===== src/rtl/div7_engine_arbiter.sv =====
// div7_engine_arbiter: round-robin sharing of one div-by-7 search engine among NREQ requesters; DIV7_ARB_TIMEOUT_EN adds a WAIT watchdog and Timeout port
module div7_engine_arbiter #(
    parameter int NREQ    = 4,
    parameter int TIMEOUT = 255
) (
    input  logic            Clk,
    input  logic            Reset_n,
    input  logic [NREQ-1:0] Req,
    output logic [NREQ-1:0] Gnt,
    output logic [NREQ-1:0] Done,
    output logic            Found,
    output logic [7:0]      Result,
    output logic            Eng_Start,
    output logic            Eng_Ack,
    input  logic            Eng_Qi,
    input  logic            Eng_Qdf,
    input  logic            Eng_Qdnf,
    input  logic [7:0]      Eng_Max,
`ifdef DIV7_ARB_TIMEOUT_EN
    output logic            Timeout,
`endif
    output logic            Busy
);
    localparam int PW = (NREQ > 1) ? $clog2(NREQ) : 1;
    typedef enum logic [1:0] {IDLE, START, WAIT, ACK} state_t;
    state_t state, state_n;
    logic [PW-1:0] ptr, gidx, pick_idx, j;
    logic [NREQ-1:0] pick;
    logic hit, eng_done, wait_exit;
    int idx;
    assign eng_done = Eng_Qdf | Eng_Qdnf;
`ifdef DIV7_ARB_TIMEOUT_EN
    logic [7:0] wd;
    assign wait_exit = eng_done || (wd == 8'(TIMEOUT - 1));
`else
    assign wait_exit = eng_done;
`endif
    // first pending requester at or above the pointer, wrapping around
    always_comb begin
        pick = '0;
        pick_idx = '0;
        hit = 1'b0;
        idx = 0;
        j = '0;
        for (int i = 0; i < NREQ; i++) begin
            idx = int'(ptr) + i;
            if (idx >= NREQ) idx = idx - NREQ;
            j = PW'(idx);
            if (!hit && Req[j]) begin
                hit = 1'b1;
                pick[j] = 1'b1;
                pick_idx = j;
            end
        end
    end
    // next state and Moore-decoded engine handshake
    always_comb begin
        state_n = state;
        unique case (state)
            IDLE:    state_n = hit ? START : IDLE;
            START:   state_n = Eng_Qi ? START : WAIT;
            WAIT:    state_n = wait_exit ? ACK : WAIT;
            ACK:     state_n = Eng_Qi ? IDLE : ACK;
            default: state_n = IDLE;
        endcase
        Eng_Start = state == START;
        Eng_Ack = state == ACK;
        Busy = state != IDLE;
    end
    // state register
    always_ff @(posedge Clk or negedge Reset_n) begin
        if (!Reset_n) state <= IDLE;
        else state <= state_n;
    end
    // grant/pointer bookkeeping, result capture and the one-cycle Done pulse
    always_ff @(posedge Clk or negedge Reset_n) begin
        if (!Reset_n) begin
            Gnt <= '0;
            gidx <= '0;
            ptr <= '0;
            Done <= '0;
            Found <= 1'b0;
            Result <= 8'd0;
`ifdef DIV7_ARB_TIMEOUT_EN
            wd <= 8'd0;
            Timeout <= 1'b0;
`endif
        end else begin
            Done <= '0;
`ifdef DIV7_ARB_TIMEOUT_EN
            Timeout <= 1'b0;
            if (state == START) wd <= 8'd0;
            if (state == WAIT) wd <= wd + 8'd1;
            if (state == WAIT && wait_exit) Timeout <= !eng_done;
`endif
            if (state == IDLE && hit) begin
                Gnt <= pick;
                gidx <= pick_idx;
            end
            if (state == WAIT && wait_exit) begin
                Found <= Eng_Qdf;
                Result <= Eng_Qdf ? Eng_Max : (eng_done ? 8'd0 : 8'hFF);
                Done <= Gnt;
            end
            if (state == ACK && Eng_Qi) begin
                Gnt <= '0;
                ptr <= (gidx == PW'(NREQ - 1)) ? '0 : gidx + 1'b1;
            end
        end
    end
endmodule


===== config.mk =====
export PLATFORM = ihp-sg13g2
export DESIGN_NAME = div7_engine_arbiter
export DESIGN_NICKNAME = d
export VERILOG_FILES = /design/src/rtl/div7_engine_arbiter.sv
export SDC_FILE = /design/constraint.sdc
export NUM_CORES = 1
export LEC_CHECK = 0
export CAP_MARGIN = 5
export CORE_MARGIN = 20
export CORE_UTILIZATION = 40
export DETAILED_ROUTE_END_ITERATION = 10
export DONT_BUFFER_PORTS = 1
export SYNTH_ARGS = -nofsm -noshare
export SYNTH_HDL_FRONTEND = slang
export SYNTH_SLANG_ARGS = --single-unit

===== constraint.sdc =====
create_clock -name Clk -period 1.36 [get_ports Clk]
set_clock_uncertainty 0.2 [all_clocks]
set_input_delay 0 -clock Clk [delete_from_list [all_inputs] [get_ports Clk]]
set_output_delay 0 -clock Clk [all_outputs]
set_load 0.05 [all_outputs]

==> metrics.cfg, run 1 <==
[outcome]
outcome=finished clean

[yosys]
syn_avg_cell_area_um2=17.08
yosys_warnings=1
ys_ff_latch=23
synth.area.top_cells=dfrbpq_1, a22oi_1, a21oi_1
synth_top_area_cell=dfrbpq_1
syn_area_mm2=0.002101
synth_cell_types=24
synth_nets=140
synth_top_cell_area_share=0.5364
ys_seq_area_frac=0.5364
ys.flop_type=dfrbpq_1
synthCells=123

[sta]
min_period_ns=1.349
whs_ns=0.06973
max_freq_mhz=741.3
hold_violations=0
drv_fanout=0
setup_tns_ns=0
slew_viol_final=0
min_period_over_period=0.9919
setup_ws_ns=0.01097
max_slew.worst_pin.slew_ns=0.4434
setup_viol=0
slew_headroom=0.8232
rsz0062_at_grt=yes

[grt]
grt_pass1_wl_um=6501
track_usage=0.04837
grt_pass1_vias=962
overflow=0
antenna_found_initial=0
grt_start_max_net_pins=24

[worst_setup_path]
setup.worst_path.end_class=register
crit_fanout=8
worstSetupStartpointType=primary input
critPathKind=primary input to register
worst_ep_arrival_time_ns=1.21
r2r_start=ptr[0]$_DFFE_PN0P_
ff2ff_setup_slack_ns=0.07
crit_required_ns=1.23
r2r_end=Gnt[2]$_DFFE_PN0P_
rr_worst_depth=5

[detailed_routing]
first_pass_iters=4
routedWlPerCell_um=27.37
viasPerCell=6.373
dr_total_vias=975
ant_nets=0
drcViolationCount=0
drt_iter0_drc=53
drt_wl_total_um=4187

[die]
rows=18
dieArea_mm2=0.01265
floorplan.initialDensity=0.4289
dieHeight_um=112.5
ioPinCount=37
die_w_um=112.5
design.core.area_mm2=0.004899
tapCellCount=0

[hold_path]
hold_end=Gnt[0]$_DFFE_PN0P_
min_path_cells=3
worstHoldPathType=primary input to register
worstHoldStart=Req[0]

[pwr]
power.total_mw=2.600
vdd_drop_max_mv=3.569
p_leak_nw=168.4
power.density_mw_per_mm2=1061

[clocking]
cts_sinks=23
cts_root_buf=buf_4
clkTransAtPathRegs_ns=0.04
clk_latency_ns=0.19
htreeDepth=2
cts_tree=built
clk_path_buf_depth=2
cts_buffers=5

[final_layout]
area_growth_syn_to_layout_pct=16.67
multi_input_area_um2=782.0
final_nets=171
seqCellArea_mm2=0.001127
diodes=0
nFillCells=280
finish.utilization=0.5004
layout-drive-gt1-share=0.09150

[place]
hpwl_um=2892
pre_cts_ws_ns=0.1717
place.gp.congestion=0.4917
port-buffer-count=0

[flow_run]
maxCapViolCount=0

-- cell families after synthesis --
group           Yosys count  share of synthesized area
compound gates           32                     0.1562
xor+xnor                  1                   0.006910
buf+inv                  19                    0.09328
flops                    23                     0.5364
simple gates             48                     0.2073
-- per-stage QoR --
step,instance area (um2),instances
CTS,2395,147
detailed placement,2023,123
finish,2451,153
floorplan,2101,123
global placement,2023,123
global route,2451,153
-- power breakdown --
part	internal, mW	switching (mW)
Clock	0.137	0.134
Combinational	0.293	0.358
Sequential	1.26	0.413
-- flip-flops by register name (all words and copies together), names as in the netlist --
register and flops:
gidx 2, Result 8, Done 4, Gnt 4, state 2, ptr 2
Found 1
-- final cells by class --
cell class                 instances  area share
clock inverter                     1    0.002221
inverter                          12     0.02665
timing repair buffer              31      0.1628
multi-input combinational         81      0.3190
sequential                        23      0.4597
clock buffer                       5     0.02961
-- layout by cell type, fill, tap and decap left out, types with 3 or more instances in the layout --
master / count
dfrbpq_1: 23
nor2_1: 5
buf_4: 6
a22oi_1: 9
o21ai_1: 9
or2_1: 3
nand2b_1: 6
buf_2: 3
buf_1: 9
a21oi_1: 9
a21o_1: 3
inv_1: 13
and2_1: 8
nor2b_1: 3
nand2_1: 8
or2_2: 3
nand3_1: 6
dlygate4sd3_1: 17
-- repair_timing --
action	4_1_cts	5_1_grt
hold endpoints to repair	46	0
hold buffers	18	0
setup endpoints to repair	0	5
setup buffers	0	0
resized for setup	0	6
-- per-layer routing --
metal | routed length, um | up-vias | GRT usage
Metal1 | - | 497 | -
Metal2 | 2066 | 444 | 0.1273
Metal3 | 1890 | 34 | 0.06896
Metal4 | 230 | 0 | 0.005803
Metal5 | 0 | - | 0
-- how the worst max path moves through the flow --
stage	from	endpoint	slack, ns
floorplan	state[0]$_DFF_PN0_	gidx[1]$_DFFE_PN0P_	0.18
global placement	state[1]$_DFF_PN0_	Result[7]$_DFFE_PN0P_	0.26
detailed placement	state[1]$_DFF_PN0_	Result[7]$_DFFE_PN0P_	0.17
CTS	Req[3]	Gnt[2]$_DFFE_PN0P_	0.006
global route	Req[3]	Gnt[2]$_DFFE_PN0P_	-0.04
finish	Req[3]	Gnt[2]$_DFFE_PN0P_	0.01
-- Yosys cell counts (4+ instances only) --
cell       n
a21oi_1    9
nand3_1    6
nand2_1    8
inv_1     12
nand2b_1   6
a22oi_1    9
dfrbpq_1  23
o21ai_1    9
nor2b_1    4
nor2_1     5
and2_1     8
-- critical path, stage by stage --
cell           delay (ns)
dlygate4sd3_1        0.38
buf_4                0.11
or2_1                0.12
a21oi_1              0.07
o21ai_1              0.07
dlygate4sd3_1        0.38
o21ai_1              0.07
Note: power is estimated with default switching activity, not from simulation.
==> run 2: changes to the inputs <==
- CELL_PAD_IN_SITES_DETAIL_PLACEMENT: not set -> 1
- CELL_PAD_IN_SITES_GLOBAL_PLACEMENT: not set -> 1
- CORE_ASPECT_RATIO: not set -> 1.2
- PLACE_DENSITY_LB_ADDON: not set -> 0.1
- clock period: 1.36 -> 1.4 ns (I/O delays scaled with it)
==> run 2 against run 1 <==
Compared with the run above:
- cell area grew 0.52%
- sequential share of layout area shrank 0.24 points
- total power fell by 2.7%
- register-to-register slack gained 0.03 ns
- clock power about the same
- combinational power shrank 2%
- count of clock-buffer cells in the layout unchanged
- via count decreased by 1.0%
- cell count rose by 1.3%
- sequential cell count unchanged
- critical path type unchanged
- critical endpoint is now Gnt[1]$_DFFE_PN0P_
- largest power group unchanged
==> metrics.cfg, run 2 (synthesized netlist as in run 1, its figures left out) <==
[pwr]
vdd_drop_max_mv=3.371
p_leak_nw=158.9
power.density_mw_per_mm2=1026
power.total_mw=2.529

[place]
port-buffer-count=0
hpwl_um=3049
pre_cts_ws_ns=0.2520
place.gp.congestion=0.4675
dp_cells=124
place_area_mm2=0.002029

[worst_setup_path]
crit_fanout=8
ff2ff_setup_slack_ns=0.10
r2r_end=Gnt[1]$_DFFE_PN0P_
worst_ep_arrival_time_ns=1.21
worstSetupStartpointType=primary input
critPathKind=primary input to register
cp_num_buf_inv=3
crit_required_ns=1.26
crit_end=Gnt[1]$_DFFE_PN0P_
setup.worst_path.end_class=register
crit_family=buffers and inverters
rr_worst_depth=5
cp_cell_sequence=dlygate4sd3_1, buf_4, or2_1, nand2_1, nand3_1, dlygate4sd3_1, o21ai_1
r2r_start=ptr[1]$_DFFE_PN0P_
cp_slowest_cell=dlygate4sd3_1
crit_top_cell=dlygate4sd3_1
slowest_delay_ns=0.40
critPathLaunch=Req[3]
cp.depth=7

[clocking]
cts_root_buf=buf_4
clk_latency_ns=0.19
cts_sinks=23
htreeDepth=2
clkTransAtPathRegs_ns=0.04
cts_tree=built
cts_buffers=5
clk_path_buf_depth=2

[final_layout]
nFillCells=331
design_area_mm2=0.002464
multi_input_area_um2=778.4
largest_registers=Result: 8 flops, Done: 4 flops, Gnt: 4 flops
diodes=0
layout_commonest_cell=dfrbpq_1
area_growth_syn_to_layout_pct=17.27
largest_reg_flops=8
finish.utilization=0.4956
seqCellArea_mm2=0.001127
fin_cells=155
final_cell_mix=dfrbpq_1, dlygate4sd3_1, inv_1
top_register=Result
final_nets=173
layout-drive-gt1-share=0.07742

[sta]
max_freq_mhz=742.9
setup_viol=0
drv_fanout=0
hold_violations=0
min_period_over_period=0.9614
whs_ns=0.06105
rsz0062_at_grt=no
setup_ws_ns=0.05400
max_slew.worst_pin.slew_ns=0.4393
slew_viol_final=0
min_period_ns=1.346
slew_headroom=0.8248
setup_tns_ns=0

[grt]
antenna_found_initial=0
grt_pass1_wl_um=6609
track_usage=0.04875
grt_pass1_vias=999
overflow=0
grt_start_max_net_pins=24

[die]
rows=20
die_w_um=106.2
dieHeight_um=119.4
design.core.area_mm2=0.004971
dieArea_mm2=0.01267
floorplan.initialDensity=0.4226
tapCellCount=0
ioPinCount=37

[detailed_routing]
drt_iter0_drc=36
drcViolationCount=0
ant_nets=0
drt_wl_total_um=4515
routedWlPerCell_um=29.13
first_pass_iters=4
dr_total_vias=965
viasPerCell=6.226

[flow_run]
maxCapViolCount=0

[hold_path]
min_path_cells=3
worstHoldPathType=primary input to register

[outcome]
outcome=finished clean

## run 2: cell types whose count changed in the layout (fill, tap and decap cells not counted)
cell	previous run	this run
buf_1	9	12
buf_2	3	1
buf_4	6	7
dlygate4sd2_1	1	2
dlygate4sd3_1	17	16
nor2b_1	3	4
nor2b_2	1	0
## run 2: area by class of cell
type,count,share of cell area
inverters,12,0.02651
clock inverters,1,0.002209
clock buffers,5,0.02946
multi-input cells,81,0.3159
flip-flops and latches,23,0.4573
repair buffers,33,0.1686
## run 2: how the worst min path moves through the flow
| stage | from | endpoint | slack, ns |
|---|---|---|---|
| final | Req[0] | Gnt[0]$_DFFE_PN0P_ | 0.06 |
| after global routing | Req[0] | Gnt[0]$_DFFE_PN0P_ | 0.09 |
| after CTS | Eng_Max[0] | Result[0]$_DFFE_PN0P_ | 0.09 |
| after detailed placement | Reset_n | Done[1]$_DFF_PN0_ | -0.09 |
| after global placement | Reset_n | Done[1]$_DFF_PN0_ | -0.09 |
| after floorplan | Reset_n | Done[0]$_DFF_PN0_ | -0.10 |
## run 2: power breakdown
part           total [mW]  switching (mW)  internal [mW]
sequential           1.62           0.391           1.23
combinational       0.638           0.359          0.279
clock               0.273           0.139          0.134
## run 2: per-layer routing
layer   vias up  wire, um  GRT usage
Metal1      499         -          -
Metal5        -         0          0
Metal4        0         9          0
Metal2      462      2680     0.1392
Metal3        4      1824    0.06524
## run 2: repair_timing
action	CTS	global route
hold buffers	18	0
setup endpoints to repair	0	4
gates resized for setup	0	7
hold endpoints to repair	46	0
setup buffers	0	0
## run 2: tightest hold or removal path: cells and delay by family
kind            cells  cell delay, ns
compound gates      2            0.14
buf+inv             1            0.28
